**src/rtl/gcd_arb_pkg.sv**
```systemverilog
// Shared types and defaults for the GCD engine arbiter.
// Optional WAIT timeout is enabled by GCD_ARB_TIMEOUT_EN.
package gcd_arb_pkg;

  localparam int W_DEF       = 16;
  localparam int TIMEOUT_DEF = 1023;

  typedef enum logic [1:0] {
    S_IDLE  = 2'd0,
    S_ISSUE = 2'd1,
    S_WAIT  = 2'd2
  } state_t;

endpackage

```
**src/rtl/gcd_arbiter_if.sv**
```systemverilog
// Requester, response and engine handshakes of gcd_arbiter.
// slave = arbiter side, master = environment side.
interface gcd_arbiter_if #(
  parameter int W = 16
);

  logic         io_req0_valid;
  logic         io_req0_ready;
  logic [W-1:0] io_req0_bits_a;
  logic [W-1:0] io_req0_bits_b;
  logic         io_req1_valid;
  logic         io_req1_ready;
  logic [W-1:0] io_req1_bits_a;
  logic [W-1:0] io_req1_bits_b;

  logic         io_resp0_valid;
  logic         io_resp0_ready;
  logic [W-1:0] io_resp0_bits;
  logic         io_resp0_err;
  logic         io_resp1_valid;
  logic         io_resp1_ready;
  logic [W-1:0] io_resp1_bits;
  logic         io_resp1_err;

  logic         io_gcd_in_valid;
  logic         io_gcd_in_ready;
  logic [W-1:0] io_gcd_in_bits_a;
  logic [W-1:0] io_gcd_in_bits_b;
  logic         io_gcd_out_valid;
  logic [W-1:0] io_gcd_out_bits;

  logic         io_busy;

  modport slave (
    input  io_req0_valid, io_req0_bits_a, io_req0_bits_b,
    input  io_req1_valid, io_req1_bits_a, io_req1_bits_b,
    output io_req0_ready, io_req1_ready,
    input  io_resp0_ready, io_resp1_ready,
    output io_resp0_valid, io_resp0_bits, io_resp0_err,
    output io_resp1_valid, io_resp1_bits, io_resp1_err,
    output io_gcd_in_valid, io_gcd_in_bits_a, io_gcd_in_bits_b,
    input  io_gcd_in_ready,
    input  io_gcd_out_valid, io_gcd_out_bits,
    output io_busy
  );

  modport master (
    output io_req0_valid, io_req0_bits_a, io_req0_bits_b,
    output io_req1_valid, io_req1_bits_a, io_req1_bits_b,
    input  io_req0_ready, io_req1_ready,
    output io_resp0_ready, io_resp1_ready,
    input  io_resp0_valid, io_resp0_bits, io_resp0_err,
    input  io_resp1_valid, io_resp1_bits, io_resp1_err,
    input  io_gcd_in_valid, io_gcd_in_bits_a, io_gcd_in_bits_b,
    output io_gcd_in_ready,
    output io_gcd_out_valid, io_gcd_out_bits,
    input  io_busy
  );

endinterface

```
**src/rtl/gcd_rr_arbiter.sv**
```systemverilog
// Two-way round-robin grant; requester 0 wins ties after reset.
// The pointer moves only when a grant is actually taken.
module gcd_rr_arbiter (
  input  logic       i_clk,
  input  logic       i_rst_n,
  input  logic [1:0] i_elig,
  input  logic       i_take,
  output logic [1:0] o_grant
);

  // requester that wins when both are eligible
  logic r_prio;

  // grant: tie goes to r_prio, otherwise the lone eligible one
  always_comb begin
    o_grant = i_elig;
    if (i_elig == 2'b11) begin
      o_grant = r_prio ? 2'b10 : 2'b01;
    end
  end

  // pointer: after serving 0, 1 gets the next tie, and vice versa
  always_ff @(posedge i_clk or negedge i_rst_n) begin
    if (!i_rst_n) begin
      r_prio <= 1'b0;
    end else if (i_take) begin
      r_prio <= o_grant[0];
    end
  end

endmodule

```
**src/rtl/gcd_arbiter.sv**
```systemverilog
// Shares one GCD engine between two requesters, one job at a time.
// Define GCD_ARB_TIMEOUT_EN to abort silent engine jobs in WAIT.
module gcd_arbiter
  import gcd_arb_pkg::*;
#(
  parameter int W              = W_DEF,
  parameter int TIMEOUT_CYCLES = TIMEOUT_DEF
) (
  input logic          clock,
  input logic          reset,
  gcd_arbiter_if.slave bus
);

  state_t       r_state;
  state_t       w_next;
  logic [W-1:0] r_a;
  logic [W-1:0] r_b;
  logic         r_owner;
  logic [1:0]   r_rv;
  logic [W-1:0] r_rb [2];

  logic [1:0]   w_elig;
  logic [1:0]   w_grant;
  logic [1:0]   w_ready;
  logic [1:0]   w_rrdy;
  logic         w_take;
  logic         w_done;
  logic         w_tmo;
  logic         w_fin;

  assign w_elig[0] = bus.io_req0_valid & ~r_rv[0];
  assign w_elig[1] = bus.io_req1_valid & ~r_rv[1];
  assign w_rrdy    = {bus.io_resp1_ready, bus.io_resp0_ready};

  gcd_rr_arbiter u_rr (
    .i_clk   (clock),
    .i_rst_n (reset),
    .i_elig  (w_elig),
    .i_take  (w_take),
    .o_grant (w_grant)
  );

  // ready only in IDLE; reset masks the combinational path
  assign w_ready = (r_state == S_IDLE && reset) ? w_grant : 2'b00;
  assign w_take  = |w_ready;
  assign w_fin   = w_done | w_tmo;

`ifdef GCD_ARB_TIMEOUT_EN
  localparam int CW = $clog2(TIMEOUT_CYCLES + 1);
  localparam logic [CW-1:0] CNT_MAX = CW'(TIMEOUT_CYCLES - 1);

  logic [CW-1:0] r_cnt;
  logic [1:0]    r_re;

  // counts WAIT cycles of the current job
  always_ff @(posedge clock or negedge reset) begin
    if (!reset) begin
      r_cnt <= '0;
    end else if (r_state != S_WAIT) begin
      r_cnt <= '0;
    end else begin
      r_cnt <= r_cnt + CW'(1);
    end
  end

  // error flag travels with the owner's response
  always_ff @(posedge clock or negedge reset) begin
    if (!reset) begin
      r_re <= '0;
    end else begin
      for (int i = 0; i < 2; i++) begin
        if (w_fin && (r_owner == 1'(i))) begin
          r_re[i] <= w_tmo;
        end
      end
    end
  end

  assign bus.io_resp0_err = r_re[0];
  assign bus.io_resp1_err = r_re[1];
`else
  assign bus.io_resp0_err = 1'b0;
  assign bus.io_resp1_err = 1'b0;
`endif

  // state register
  always_ff @(posedge clock or negedge reset) begin
    if (!reset) begin
      r_state <= S_IDLE;
    end else begin
      r_state <= w_next;
    end
  end

  // next state; engine results outside WAIT are ignored
  always_comb begin
    w_next = r_state;
    w_done = 1'b0;
    w_tmo  = 1'b0;
    unique case (r_state)
      S_IDLE: begin
        if (w_take) w_next = S_ISSUE;
      end
      S_ISSUE: begin
        if (bus.io_gcd_in_ready) w_next = S_WAIT;
      end
      S_WAIT: begin
        if (bus.io_gcd_out_valid) begin
          w_done = 1'b1;
          w_next = S_IDLE;
        end
`ifdef GCD_ARB_TIMEOUT_EN
        else if (r_cnt == CNT_MAX) begin
          w_tmo  = 1'b1;
          w_next = S_IDLE;
        end
`endif
      end
      default: w_next = S_IDLE;
    endcase
  end

  // capture operands and owner on accept
  always_ff @(posedge clock or negedge reset) begin
    if (!reset) begin
      r_a     <= '0;
      r_b     <= '0;
      r_owner <= 1'b0;
    end else if (w_take) begin
      r_owner <= w_ready[1];
      r_a     <= w_ready[1] ? bus.io_req1_bits_a
                            : bus.io_req0_bits_a;
      r_b     <= w_ready[1] ? bus.io_req1_bits_b
                            : bus.io_req0_bits_b;
    end
  end

  // response registers: load on finish, drop valid on ready
  always_ff @(posedge clock or negedge reset) begin
    if (!reset) begin
      r_rv <= '0;
      for (int i = 0; i < 2; i++) r_rb[i] <= '0;
    end else begin
      for (int i = 0; i < 2; i++) begin
        if (w_fin && (r_owner == 1'(i))) begin
          r_rv[i] <= 1'b1;
          r_rb[i] <= w_tmo ? '0 : bus.io_gcd_out_bits;
        end else if (r_rv[i] && w_rrdy[i]) begin
          r_rv[i] <= 1'b0;
        end
      end
    end
  end

  assign bus.io_req0_ready    = w_ready[0];
  assign bus.io_req1_ready    = w_ready[1];
  assign bus.io_resp0_valid   = r_rv[0];
  assign bus.io_resp1_valid   = r_rv[1];
  assign bus.io_resp0_bits    = r_rb[0];
  assign bus.io_resp1_bits    = r_rb[1];
  assign bus.io_gcd_in_valid  = (r_state == S_ISSUE);
  assign bus.io_gcd_in_bits_a = r_a;
  assign bus.io_gcd_in_bits_b = r_b;
  assign bus.io_busy          = (r_state != S_IDLE);

endmodule

```
**src/flat_wrapper.sv**
```systemverilog
// flat-port wrapper written by rule: the top's interface ports become plain ports
module gcd_arbiter_flat import gcd_arb_pkg::*;
#(
  parameter int W              = W_DEF,
  parameter int TIMEOUT_CYCLES = TIMEOUT_DEF
)
  (clock, reset, bus_io_req0_valid, bus_io_req0_bits_a, bus_io_req0_bits_b, bus_io_req1_valid, bus_io_req1_bits_a, bus_io_req1_bits_b, bus_io_req0_ready, bus_io_req1_ready, bus_io_resp0_ready, bus_io_resp1_ready, bus_io_resp0_valid, bus_io_resp0_bits, bus_io_resp0_err, bus_io_resp1_valid, bus_io_resp1_bits, bus_io_resp1_err, bus_io_gcd_in_valid, bus_io_gcd_in_bits_a, bus_io_gcd_in_bits_b, bus_io_gcd_in_ready, bus_io_gcd_out_valid, bus_io_gcd_out_bits, bus_io_busy);
  gcd_arbiter_if #(.W(W)) bus_i ();
  input logic clock;
  input logic reset;
  input wire logic [$bits(bus_i.io_req0_valid)-1:0] bus_io_req0_valid;
  input wire logic [$bits(bus_i.io_req0_bits_a)-1:0] bus_io_req0_bits_a;
  input wire logic [$bits(bus_i.io_req0_bits_b)-1:0] bus_io_req0_bits_b;
  input wire logic [$bits(bus_i.io_req1_valid)-1:0] bus_io_req1_valid;
  input wire logic [$bits(bus_i.io_req1_bits_a)-1:0] bus_io_req1_bits_a;
  input wire logic [$bits(bus_i.io_req1_bits_b)-1:0] bus_io_req1_bits_b;
  output wire logic [$bits(bus_i.io_req0_ready)-1:0] bus_io_req0_ready;
  output wire logic [$bits(bus_i.io_req1_ready)-1:0] bus_io_req1_ready;
  input wire logic [$bits(bus_i.io_resp0_ready)-1:0] bus_io_resp0_ready;
  input wire logic [$bits(bus_i.io_resp1_ready)-1:0] bus_io_resp1_ready;
  output wire logic [$bits(bus_i.io_resp0_valid)-1:0] bus_io_resp0_valid;
  output wire logic [$bits(bus_i.io_resp0_bits)-1:0] bus_io_resp0_bits;
  output wire logic [$bits(bus_i.io_resp0_err)-1:0] bus_io_resp0_err;
  output wire logic [$bits(bus_i.io_resp1_valid)-1:0] bus_io_resp1_valid;
  output wire logic [$bits(bus_i.io_resp1_bits)-1:0] bus_io_resp1_bits;
  output wire logic [$bits(bus_i.io_resp1_err)-1:0] bus_io_resp1_err;
  output wire logic [$bits(bus_i.io_gcd_in_valid)-1:0] bus_io_gcd_in_valid;
  output wire logic [$bits(bus_i.io_gcd_in_bits_a)-1:0] bus_io_gcd_in_bits_a;
  output wire logic [$bits(bus_i.io_gcd_in_bits_b)-1:0] bus_io_gcd_in_bits_b;
  input wire logic [$bits(bus_i.io_gcd_in_ready)-1:0] bus_io_gcd_in_ready;
  input wire logic [$bits(bus_i.io_gcd_out_valid)-1:0] bus_io_gcd_out_valid;
  input wire logic [$bits(bus_i.io_gcd_out_bits)-1:0] bus_io_gcd_out_bits;
  output wire logic [$bits(bus_i.io_busy)-1:0] bus_io_busy;
  assign bus_i.io_req0_valid = bus_io_req0_valid;
  assign bus_i.io_req0_bits_a = bus_io_req0_bits_a;
  assign bus_i.io_req0_bits_b = bus_io_req0_bits_b;
  assign bus_i.io_req1_valid = bus_io_req1_valid;
  assign bus_i.io_req1_bits_a = bus_io_req1_bits_a;
  assign bus_i.io_req1_bits_b = bus_io_req1_bits_b;
  assign bus_io_req0_ready = bus_i.io_req0_ready;
  assign bus_io_req1_ready = bus_i.io_req1_ready;
  assign bus_i.io_resp0_ready = bus_io_resp0_ready;
  assign bus_i.io_resp1_ready = bus_io_resp1_ready;
  assign bus_io_resp0_valid = bus_i.io_resp0_valid;
  assign bus_io_resp0_bits = bus_i.io_resp0_bits;
  assign bus_io_resp0_err = bus_i.io_resp0_err;
  assign bus_io_resp1_valid = bus_i.io_resp1_valid;
  assign bus_io_resp1_bits = bus_i.io_resp1_bits;
  assign bus_io_resp1_err = bus_i.io_resp1_err;
  assign bus_io_gcd_in_valid = bus_i.io_gcd_in_valid;
  assign bus_io_gcd_in_bits_a = bus_i.io_gcd_in_bits_a;
  assign bus_io_gcd_in_bits_b = bus_i.io_gcd_in_bits_b;
  assign bus_i.io_gcd_in_ready = bus_io_gcd_in_ready;
  assign bus_i.io_gcd_out_valid = bus_io_gcd_out_valid;
  assign bus_i.io_gcd_out_bits = bus_io_gcd_out_bits;
  assign bus_io_busy = bus_i.io_busy;
  gcd_arbiter #(.W(W), .TIMEOUT_CYCLES(TIMEOUT_CYCLES)) u_core (.clock(clock), .reset(reset), .bus(bus_i));
endmodule
```
**config.mk**
```make
export PLATFORM = ihp-sg13g2
export DESIGN_NAME = gcd_arbiter_flat
export DESIGN_NICKNAME = d
export VERILOG_FILES = /design/src/rtl/gcd_arb_pkg.sv /design/src/rtl/gcd_arbiter_if.sv /design/src/rtl/gcd_rr_arbiter.sv /design/src/rtl/gcd_arbiter.sv /design/src/flat_wrapper.sv
export SDC_FILE = /design/constraint.sdc
export NUM_CORES = 1
export LEC_CHECK = 0
export BUFFER_PORTS_ARGS = -buffer_cell sg13g2_buf_4
export CAP_MARGIN = 20
export CORE_UTILIZATION = 51
export DETAILED_ROUTE_END_ITERATION = 8
export PLACE_DENSITY = 0.87
export SYNTH_ARGS = -nofsm -noshare
export SYNTH_HDL_FRONTEND = slang
export SYNTH_SLANG_ARGS = --single-unit
```
**constraint.sdc**
```tcl
create_clock -name clock -period 2.36 [get_ports clock]
set_input_delay 0.236 -clock clock [delete_from_list [all_inputs] [get_ports clock]]
set_output_delay 0.236 -clock clock [all_outputs]
set_load 0.005 [all_outputs]
```
==> flow_metrics.env, run 1 <==
export IMPL_synth_sequential_area_ratio_pct=61.7
export IMPL_rsz0062_at_grt="false"
export IMPL_timing_critical_path_to_type="primary output"
export IMPL_skew_ns=0.00314
export IMPL_startpoint_class="flip-flop"
export IMPL_max_freq_mhz=583
export IMPL_final_common_cell="sg13g2_buf_4"
export IMPL_worstPathMaxFanout=8
export IMPL_result_of_the_run="finished, violations left"
export IMPL_route_vias_total=2554
export IMPL_antenna_diode_count=0
export IMPL_vdd_ir_drop_max_mv=5.69
export IMPL_finalNetCount=555
export IMPL_global_route_overflow_total=0
export IMPL_num_tap_cells=0
export IMPL_layout_drive_gt1_share_pct=40.4
export IMPL_timing_critical_path_required_ns=2.12
export IMPL_routed_wire_length_per_instance_um=28.7
export IMPL_gate_count_of_the_mapped_netlist=274
export IMPL_grt_start_max_net_pins=17
export IMPL_clk_root_buffer_cell="sg13g2_buf_4"
export IMPL_filler_cell_count=408
export IMPL_clk_transition_reported_paths_ns=0.03
export IMPL_timing_setup_tns_ns=0
export IMPL_top_level_ports=160
export IMPL_cts_max_level=4
export IMPL_final_hold_viol_count=0
export IMPL_finish_instance_area_um2=8310
export IMPL_clk_latency_ns=0.33
export IMPL_cts_tree="done"
export IMPL_antenna_found_initial=0
export IMPL_leakagePower_nw=225
export IMPL_criticalPathCategory="flip-flop to primary output"
export IMPL_core_area_um2=10600
export IMPL_synthesis_area_um2=5560
export IMPL_tcrit_tclk_final_pct=72.7
export IMPL_cts_made_buffers=17
export IMPL_ys_warns=1
export IMPL_period_minus_slack_ns=1.72
export IMPL_worst_endpoint_arrival_ns=1.48
export IMPL_finalSetupViolCount=0
export IMPL_failed_checks="max-fanout violations"
export IMPL_die_height_um=139
export IMPL_io_buffers=157
export IMPL_avgViaCountPerCell=5.38
export IMPL_totalWireLength_um=13600
export IMPL_placement_cell_area_um2=7870
export IMPL_post_synth_num_cell_types=22
export IMPL_flops_latches_synth=70
export IMPL_fp_dieArea_um2=19400
export IMPL_drv_fanout=1
export IMPL_first_pass_iters=4
export IMPL_max_slew_margin_rel_pct=81.1
export IMPL_drt_antenna_violating_nets=0
export IMPL_die_width_um=139
export IMPL_row_count=27
export IMPL_grt_first_pass_wirelength_um=20500
export IMPL_top_library_cells_by_usage_in_the_layout_fill_and_taps_aside="sg13g2_buf_4, sg13g2_inv_1, sg13g2_dfrbpq_1"
export IMPL_timing_max_transition_violations_final=0
export IMPL_clk_path_buf_depth=2
export IMPL_grt_use_total_pct=9.82
export IMPL_place_congestion=0.557
export IMPL_worstHoldPathType="input port to flip-flop"
export IMPL_post_cts_resized=0
export IMPL_number_of_global_route_vias_before_repair=2754
export IMPL_postCtsSetupBuffers=0
export IMPL_areaGrowthSynthToFinish_pct=49.5
export IMPL_clock_sinks=70
export IMPL_ff2ff_setup_slack_ns=0.95
export IMPL_ctsHoldBuffers=0
export IMPL_maxCapViolCount=0
export IMPL_dp_hpwl_um=11400
export IMPL_avgSynthCellArea_um2=20.3
export IMPL_power_per_cell_area_nw_per_um2=575
export IMPL_dr_first_iter_drc_count=191
export IMPL_postSynth_topFlopCell="sg13g2_dfrbpq_1"
export IMPL_drc_errors=0
export IMPL_pin_slew_with_the_least_headroom_to_its_limit_ns=0.473
export IMPL_initial_utilization_pct=52.5
==> area by class of cell <==
type | instances | area [um^2] | share of cell area (%)
Multi-Input combinational cell | 119 | 1540 | 18.6
Sequential cell | 70 | 3430 | 41.2
Clock inverter | 10 | 54.4 | 0.655
Inverter | 69 | 376 | 4.52
Tie cell | 2 | 14.5 | 0.175
Clock buffer | 17 | 392 | 4.71
Timing Repair Buffer | 188 | 2500 | 30.1
==> cell families after synthesis <==
logic type | Yosys count | synth area share (%)
compound gates | 37 | 9.40
mux | 32 | 10.9
simple gates | 50 | 7.47
buf+inv | 84 | 10.4
flops | 70 | 61.7
other cells | 1 | 0.131
==> critical path, stage by stage, from the launching register on <==
cell             delay [ns]
sg13g2_dfrbpq_1        0.19
sg13g2_nor2b_1         0.19
sg13g2_nand4_1         0.40
sg13g2_buf_1           0.21
sg13g2_inv_1           0.07
sg13g2_buf_4           0.10
==> per-stage QoR <==
stage / hold WS (ns) / power [mW] / std cells / setup WS (ns) / util, %
after floorplan: 0.284 / 3.05 / 275 / 1.35 / -
after CTS: 0.0674 / 4.82 / 475 / 0.598 / 78.6
after global placement: 0.292 / 3.91 / 448 / 0.918 / 74.3
after detailed placement: 0.295 / 3.96 / 448 / 0.807 / 74.3
after global routing: 0.0396 / 5.01 / 475 / 0.434 / 78.6
final: 0.0769 / 4.78 / 475 / 0.645 / 78.6
==> metal layers <==
| metal | wire length (um) | global-route usage (%) |
|---|---|---|
| Metal4 | 384 | 0.216 |
| Metal5 | 0 | 0 |
| Metal2 | 8120 | 28.5 |
| Metal3 | 5140 | 12.6 |
==> power breakdown <==
part           internal (mW)  switching (mW)
combinational          0.891           0.480
clock                  0.523           0.324
sequential              2.35           0.211
total                   3.76            1.01
==> Yosys cell counts, types with 2 or more instances <==
master	n	share of area (%)
sg13g2_dfrbpq_1	70	62
sg13g2_inv_1	69	6.8
sg13g2_nor2_1	33	4.3
sg13g2_a221oi_1	32	8.4
sg13g2_mux2_1	18	5.9
sg13g2_mux2_2	14	5.0
sg13g2_buf_2	7	1.1
sg13g2_buf_8	5	2.1
sg13g2_nand2b_1	5	0.82
sg13g2_buf_1	3	0.39
sg13g2_nor2b_1	3	0.49
sg13g2_a21o_1	2	0.46
sg13g2_nand2_1	2	0.26
sg13g2_nor3_2	2	0.59
sg13g2_o21ai_1	2	0.33
==> registers in the layout, indices dropped and copies added, names as in the netlist <==
register,flops
u_core.r_state,2
u_core.bus.io_resp1_bits,16
u_core.r_owner,1
u_core.bus.io_gcd_in_bits_a,16
u_core.r_rv,2
u_core.u_rr.r_prio,1
u_core.bus.io_gcd_in_bits_b,16
u_core.bus.io_resp0_bits,16
==> worst paths after layout <==
| path | from | to | cells past startpoint |
|---|---|---|---|
| max in group asynchronous | reset | u_core.bus.io_resp1_bits[10] | 6 |
| min reg2reg | u_core.bus.io_gcd_in_bits_b[13] | u_core.bus.io_gcd_in_bits_b[13] | 2 |
| min in group asynchronous | reset | u_core.r_rv[1] | 1 |
| min | bus_io_gcd_out_valid | u_core.r_state[1] | 2 |
| max reg2reg | u_core.r_rv[0] | u_core.bus.io_gcd_in_bits_b[12] | 6 |
| max | u_core.r_rv[0] | bus_io_req0_ready | 5 |
(Power assumes the default switching activity.)
==> run 2, diff against run 1 <==
--- a/config.mk
+++ b/config.mk
@@ -5,11 +5,12 @@
 export SDC_FILE = /design/constraint.sdc
 export NUM_CORES = 1
 export LEC_CHECK = 0
+export ABC_AREA = 1
 export BUFFER_PORTS_ARGS = -buffer_cell sg13g2_buf_4
 export CAP_MARGIN = 20
-export CORE_UTILIZATION = 51
+export CORE_UTILIZATION = 50
 export DETAILED_ROUTE_END_ITERATION = 8
-export PLACE_DENSITY = 0.87
+export PLACE_DENSITY = 0.83
 export SYNTH_ARGS = -nofsm -noshare
 export SYNTH_HDL_FRONTEND = slang
 export SYNTH_SLANG_ARGS = --single-unit
==> constraint.sdc (replaced) <==
create_clock -name clock -period 1.7 [get_ports clock]
set_input_delay 0.17 -clock clock [delete_from_list [all_inputs] [get_ports clock]]
set_output_delay 0.17 -clock clock [all_outputs]
set_load 0.005 [all_outputs]
==> flow_metrics.env, run 2 <==
export IMPL_result_of_the_run="finished, violations left"
export IMPL_failed_checks="max-fanout violations"
export IMPL_clk_latency_ns=0.33
export IMPL_drt_antenna_violating_nets=0
export IMPL_finalNetCount=723
export IMPL_startpoint_class="flip-flop"
export IMPL_max_freq_mhz=710
export IMPL_antenna_found_initial=0
export IMPL_cpPeakStageDelay_ns=0.20
export IMPL_routed_wire_length_per_instance_um=23.6
export IMPL_finalSetupViolCount=0
export IMPL_timing_max_transition_violations_final=0
export IMPL_place_congestion=0.563
export IMPL_die_width_um=148
export IMPL_tcrit_tclk_final_pct=82.8
export IMPL_post_layout_nonfiller_instances=643
export IMPL_drv_fanout=1
export IMPL_postSynth_topFlopCell="sg13g2_dfrbpq_1"
export IMPL_pre_cts_slack_ns=0.406
export IMPL_initial_utilization_pct=51.6
export IMPL_top_library_cells_by_usage_in_the_layout_fill_and_taps_aside="sg13g2_buf_4, sg13g2_nand2_1, sg13g2_inv_1"
export IMPL_worstHoldPathType="input port to flip-flop"
export IMPL_share_of_total_power_in_combinational_logic_pct=30.0
export IMPL_timing_critical_path_to_type="primary output"
export IMPL_row_count=29
export IMPL_maxCapViolCount=0
export IMPL_critical_path_top_cell_by_count="sg13g2_nand2_2"
export IMPL_leakagePower_nw=277
export IMPL_critical_path_startpoint="u_core.r_state[0]"
export IMPL_period_minus_slack_ns=1.41
export IMPL_clk_path_buf_depth=2
export IMPL_sw_share_pct=24.0
export IMPL_route_metal4_wl_um=316
export IMPL_post_cts_resized=0
export IMPL_top_level_ports=160
export IMPL_postCtsSetupBuffers=0
export IMPL_final_hold_viol_count=0
export IMPL_flops_latches_synth=70
export IMPL_criticalPathCategory="flip-flop to primary output"
export IMPL_cts_tree="done"
export IMPL_clock_sinks=70
export IMPL_max_slew_margin_rel_pct=86.8
export IMPL_netlist_top_cells_area="sg13g2_dfrbpq_1, sg13g2_nand2_1, sg13g2_nand3_1"
export IMPL_core_area_um2=12300
export IMPL_fp_dieArea_um2=21800
export IMPL_power_per_cell_area_nw_per_um2=739
export IMPL_number_of_global_route_vias_before_repair=3552
export IMPL_yosys_area_top_type_share_pct=54.2
export IMPL_grt_start_max_net_pins=17
export IMPL_avgSynthCellArea_um2=14.5
export IMPL_io_buffers=157
export IMPL_path_cells="nor2_2 > nand2_2 > nor2b_2 > nand2_2 > buf_1 > inv_2 > buf_4"
export IMPL_timing_setup_tns_ns=0
export IMPL_cells_after_dpl=613
export IMPL_cts_made_buffers=17
export IMPL_ctsHoldBuffers=2
export IMPL_clk_transition_reported_paths_ns=0.03
export IMPL_p_total_mw=6.78
export IMPL_layout_drive_gt1_share_pct=33.1
export IMPL_min_delay_start="bus_io_gcd_out_bits[1]"
export IMPL_synth_sequential_area_ratio_pct=54.2
export IMPL_ff2ff_setup_slack_ns=0.42
export IMPL_skew_ns=0.00508
export IMPL_antenna_diode_count=0
export IMPL_synthesis_area_um2=6330
export IMPL_gate_count_of_the_mapped_netlist=436
export IMPL_totalWireLength_um=15200
export IMPL_layout_core_utilization_pct=74.8
export IMPL_metal3_length_um=6940
export IMPL_avgViaCountPerCell=5.16
export IMPL_vdd_ir_drop_max_mv=11.8
export IMPL_post_synth_num_cell_types=17
export IMPL_synth_top_cells_by_count="sg13g2_nand2_1, sg13g2_inv_1, sg13g2_dfrbpq_1"
export IMPL_drc_errors=0
export IMPL_timing_critical_path_required_ns=1.53
export IMPL_num_tap_cells=0
export IMPL_rr_startpoint="u_core.r_rv[0]"
export IMPL_post_synth_top_area_cell="sg13g2_dfrbpq_1"
export IMPL_first_pass_iters=4
export IMPL_rsz0062_at_grt="false"
export IMPL_yosys_cell_count_top_type="sg13g2_nand2_1"
export IMPL_worst_endpoint_arrival_ns=1.24
export IMPL_grt_first_pass_wirelength_um=23600
export IMPL_power_internal_mw=5.15
export IMPL_dr_first_iter_drc_count=176
export IMPL_dp_hpwl_um=12600
export IMPL_pin_slew_with_the_least_headroom_to_its_limit_ns=0.332
export IMPL_slack_of_the_critical_path_ns=0.292
export IMPL_ys_warns=1
export IMPL_die_height_um=148
export IMPL_clk_root_buffer_cell="sg13g2_buf_4"
export IMPL_areaGrowthSynthToFinish_pct=44.9
export IMPL_worstPathMaxFanout=7
export IMPL_cts_max_level=4
export IMPL_metal2_length_um=7920
export IMPL_global_route_overflow_total=0
export IMPL_final_common_cell="sg13g2_buf_4"
export IMPL_grt_use_total_pct=9.67
export IMPL_power_net_switching_mw=1.63
export IMPL_power_share_sequential_pct=52.7
export IMPL_critPathSlowestCell="sg13g2_dfrbpq_1"
export IMPL_power_frac_clock_pct=17.3
export IMPL_route_vias_total=3320
[run 2: cell count changes after synthesis, moves of 3 or more]
cell,before,now
sg13g2_nand2_1,2,103
sg13g2_nand3_1,1,66
sg13g2_o21ai_1,2,38
sg13g2_a221oi_1,32,0
sg13g2_nor2_1,33,1
sg13g2_nand2_2,0,31
sg13g2_inv_1,69,90
sg13g2_mux2_1,18,0
sg13g2_mux2_2,14,0
sg13g2_buf_1,3,16
sg13g2_nand2b_1,5,0
sg13g2_nor2b_1,3,0
[run 2: cells by family (layout without fill, tap and decap cells)]
group / count (synthesis) / count (layout) / share of synthesized area (%)
AND/OR/NAND/NOR: 205 / 205 / 27.4
other: 1 / 2 / 0.115
buffers and inverters: 120 / 326 / 12.5
flip-flops: 70 / 70 / 54.2
AO/OA/AOI/OAI: 40 / 40 / 5.85
[run 2: worst paths after layout]
kind	endpoint	cells after the start
hold reg to reg	u_core.bus.io_gcd_in_bits_a[11]	2
setup reg to reg	u_core.bus.io_gcd_in_bits_b[15]	8
max in group asynchronous	u_core.bus.io_gcd_in_bits_a[10]	4
setup / recovery	bus_io_req1_ready	7
hold / removal	u_core.bus.io_resp1_bits[1]	3
min in group asynchronous	u_core.bus.io_gcd_in_bits_b[4]	1
[run 2: per-stage QoR]
stage	cell area [um^2]	hold slack, ns
finish	9180	0.0388
global placement	8680	0.281
CTS	9160	0.000886
global route	9180	0.0125
detailed placement	8680	0.283
floorplan	6340	0.244
[run 2: cell type report]
| class | instances | area [um^2] |
|---|---|---|
| Clock buffer | 17 | 392 |
| Fill cell | 525 | 3080 |
| Sequential cell | 70 | 3430 |
| Tie cell | 2 | 14.5 |
| Inverter | 93 | 515 |
| Clock inverter | 10 | 54.4 |
| Multi-Input combinational cell | 245 | 2100 |
| Timing Repair Buffer | 206 | 2670 |
[run 2: worst max-delay path, delay by kind of cell, from the launching register on]
family	cells	cell delay [ns]
buffers and inverters	3	0.29
flip-flops	1	0.20
AND/OR/NAND/NOR	4	0.41
[run 2: power by group through the flow]
stage	clock, mW	combinational [mW]	sequential [mW]
finish	1.17	2.03	3.57
global route	1.27	2.25	3.63
CTS	1.20	2.07	3.58
floorplan	0	0.791	3.53
detailed placement	0	2.05	3.59
global placement	0	1.99	3.58
[run 2: per-layer routing]
metal	up-vias	share of wire (%)	global-route usage, %
Metal1	1782	-	-
Metal2	1466	52	24.0
Metal3	72	46	15.6
Metal4	0	2.1	0.106
Metal5	-	0	0
==> run 3, diff against run 2 <==
--- a/config.mk
+++ b/config.mk
@@ -5,12 +5,12 @@
 export SDC_FILE = /design/constraint.sdc
 export NUM_CORES = 1
 export LEC_CHECK = 0
-export ABC_AREA = 1
+export ABC_AREA = 0
 export BUFFER_PORTS_ARGS = -buffer_cell sg13g2_buf_4
 export CAP_MARGIN = 20
-export CORE_UTILIZATION = 50
+export CORE_UTILIZATION = 48
 export DETAILED_ROUTE_END_ITERATION = 8
-export PLACE_DENSITY = 0.83
+export PLACE_DENSITY = 0.82
 export SYNTH_ARGS = -nofsm -noshare
 export SYNTH_HDL_FRONTEND = slang
 export SYNTH_SLANG_ARGS = --single-unit
==> constraint.sdc (replaced) <==
create_clock -name clock -period 1.4 [get_ports clock]
set_input_delay 0.14 -clock clock [delete_from_list [all_inputs] [get_ports clock]]
set_output_delay 0.14 -clock clock [all_outputs]
set_load 0.005 [all_outputs]
==> flow_metrics.env, run 3 (same netlist as run 1, synthesis figures left out) <==
export IMPL_failed_checks="negative hold slack, max-fanout violations"
export IMPL_rsz0062_at_grt="false"
export IMPL_result_of_the_run="finished, violations left"
export IMPL_grt_use_total_pct=11.2
export IMPL_power_net_switching_mw=1.92
export IMPL_maxCapViolCount=0
export IMPL_startpoint_class="flip-flop"
export IMPL_path_cells="nor2b_1 > nand3_1 > a21oi_2 > buf_1 > buf_1 > a221oi_1"
export IMPL_io_buffers=157
export IMPL_die_width_um=143
export IMPL_clk_path_buf_depth=2
export IMPL_tcrit_tclk_final_pct=92.2
export IMPL_cts_made_buffers=17
export IMPL_worstHoldPathType="input port to flip-flop"
export IMPL_top_level_ports=160
export IMPL_drv_fanout=1
export IMPL_totalWireLength_um=17500
export IMPL_vdd_ir_drop_max_mv=8.72
export IMPL_metal2_length_um=10400
export IMPL_period_minus_slack_ns=1.29
export IMPL_placement_cell_area_um2=7890
export IMPL_max_slew_margin_rel_pct=88.3
export IMPL_finalNetCount=633
export IMPL_initial_utilization_pct=49.1
export IMPL_whs_ns=-0.000894
export IMPL_pin_slew_with_the_least_headroom_to_its_limit_ns=0.295
export IMPL_clk_root_buffer_cell="sg13g2_buf_4"
export IMPL_route_top_layer_used="Metal5"
export IMPL_critical_path_top_cell_by_count="sg13g2_buf_1"
export IMPL_power_per_cell_area_nw_per_um2=882
export IMPL_avgViaCountPerCell=5.67
export IMPL_leakagePower_nw=227
export IMPL_power_internal_mw=6.52
export IMPL_route_vias_total=3133
export IMPL_final_hold_viol_count=1
export IMPL_routed_wire_length_per_instance_um=31.6
export IMPL_die_height_um=143
export IMPL_top_library_cells_by_usage_in_the_layout_fill_and_taps_aside="sg13g2_buf_4, sg13g2_inv_1, sg13g2_dlygate4sd3_1"
export IMPL_p_total_mw=8.44
export IMPL_first_pass_iters=5
export IMPL_cts_max_level=4
export IMPL_share_of_total_power_in_combinational_logic_pct=31.1
export IMPL_place_congestion=0.557
export IMPL_power_share_sequential_pct=51.8
export IMPL_timing_setup_tns_ns=0
export IMPL_number_of_global_route_vias_before_repair=3110
export IMPL_sw_share_pct=22.8
export IMPL_global_route_overflow_total=0
export IMPL_core_area_um2=11300
export IMPL_antenna_found_initial=0
export IMPL_cts_tree="done"
export IMPL_route_metal4_wl_um=1250
export IMPL_layout_drive_gt1_share_pct=36.5
export IMPL_grt_start_max_net_pins=17
export IMPL_row_count=28
export IMPL_antenna_diode_count=0
export IMPL_worstPathMaxFanout=8
export IMPL_skew_ns=0.00367
export IMPL_drc_errors=0
export IMPL_dr_first_iter_drc_count=308
export IMPL_timing_critical_path_to_type="flip-flop"
export IMPL_areaGrowthSynthToFinish_pct=72.2
export IMPL_criticalPathCategory="flip-flop to flip-flop"
export IMPL_cpPeakStageDelay_ns=0.21
export IMPL_timing_critical_path_required_ns=1.57
export IMPL_clk_latency_ns=0.33
export IMPL_num_tap_cells=0
export IMPL_critPathSlowestCell="sg13g2_buf_1"
export IMPL_worst_endpoint_arrival_ns=1.46
export IMPL_clk_transition_reported_paths_ns=0.04
export IMPL_drt_antenna_violating_nets=0
export IMPL_fp_dieArea_um2=20300
export IMPL_dp_hpwl_um=11400
export IMPL_clock_sinks=70
export IMPL_power_frac_clock_pct=17.2
export IMPL_max_freq_mhz=774
export IMPL_final_common_cell="sg13g2_buf_4"
export IMPL_grt_first_pass_wirelength_um=24300
export IMPL_finish_instance_area_um2=9570
export IMPL_timing_max_transition_violations_final=0
export IMPL_finalSetupViolCount=0
export IMPL_metal3_length_um=5830
-- run 3: cell type report --
class | count | area (um^2)
Clock buffer | 17 | 392
Clock inverter | 10 | 54.4
Fill cell | 339 | 1750
Inverter | 69 | 376
Multi-Input combinational cell | 119 | 1550
Sequential cell | 70 | 3430
Tie cell | 2 | 14.5
Timing Repair Buffer | 266 | 3760
-- run 3: power by group through the flow --
| stage | sequential [mW] | clock (mW) | combinational (mW) |
|---|---|---|---|
| after floorplan | 4.26 | 0 | 0.878 |
| after global placement | 4.31 | 0 | 2.28 |
| after detailed placement | 4.34 | 0 | 2.35 |
| after CTS | 4.32 | 1.44 | 2.50 |
| after global routing | 4.45 | 1.55 | 2.83 |
| final | 4.37 | 1.45 | 2.62 |
-- run 3: repair_timing --
item                                    in CTS  in global routing
setup buffers                                1                  4
resized for setup                            0                  2
pin swaps                                    0                  2
hold endpoints to repair                    39                 15
endpoints found under the setup margin       1                  3
hold buffers                                61                 11
-- run 3: metrics by stage --
stage               util (%)  worst slack, ns  instances  hold WS, ns
finish                  84.5            0.109        553    -0.000894
global route            84.5           0.0135        553      -0.0154
CTS                     82.5           0.0216        538     0.000981
detailed placement      69.7            0.216        449        0.294
global placement        69.7            0.243        449        0.290
floorplan                  -            0.417        275        0.221
-- run 3: routing by layer --
layer	GRT usage, %	vias to the layer above
Metal1	-	1504
Metal2	32.5	1486
Metal3	13.5	139
Metal4	1.29	4
Metal5	0	-
-- run 3: worst paths after layout --
check | to | depth (start not counted) | slack [ns] | from
worst max-delay path | u_core.bus.io_gcd_in_bits_a[15] | 6 | 0.11 | u_core.r_rv[1]
worst min-delay path | u_core.bus.io_gcd_in_bits_b[14] | 3 | -0.0009 | bus_io_req0_bits_b[14]
worst max register to register | u_core.bus.io_gcd_in_bits_a[15] | 6 | 0.11 | u_core.r_rv[1]
worst min register to register | u_core.bus.io_gcd_in_bits_b[2] | 2 | 0.31 | u_core.bus.io_gcd_in_bits_b[2]
max in group asynchronous | u_core.bus.io_gcd_in_bits_a[0] | 5 | 0.29 | reset
min in group asynchronous | u_core.bus.io_resp1_bits[12] | 2 | 0.39 | reset
-- run 3: worst max-delay path: cells and delay by family (launching register included) --
family	cells	cell delay (ns)
buffers and inverters	2	0.38
AO/OA/AOI/OAI	2	0.31
AND/OR/NAND/NOR	2	0.25
flip-flops	1	0.20
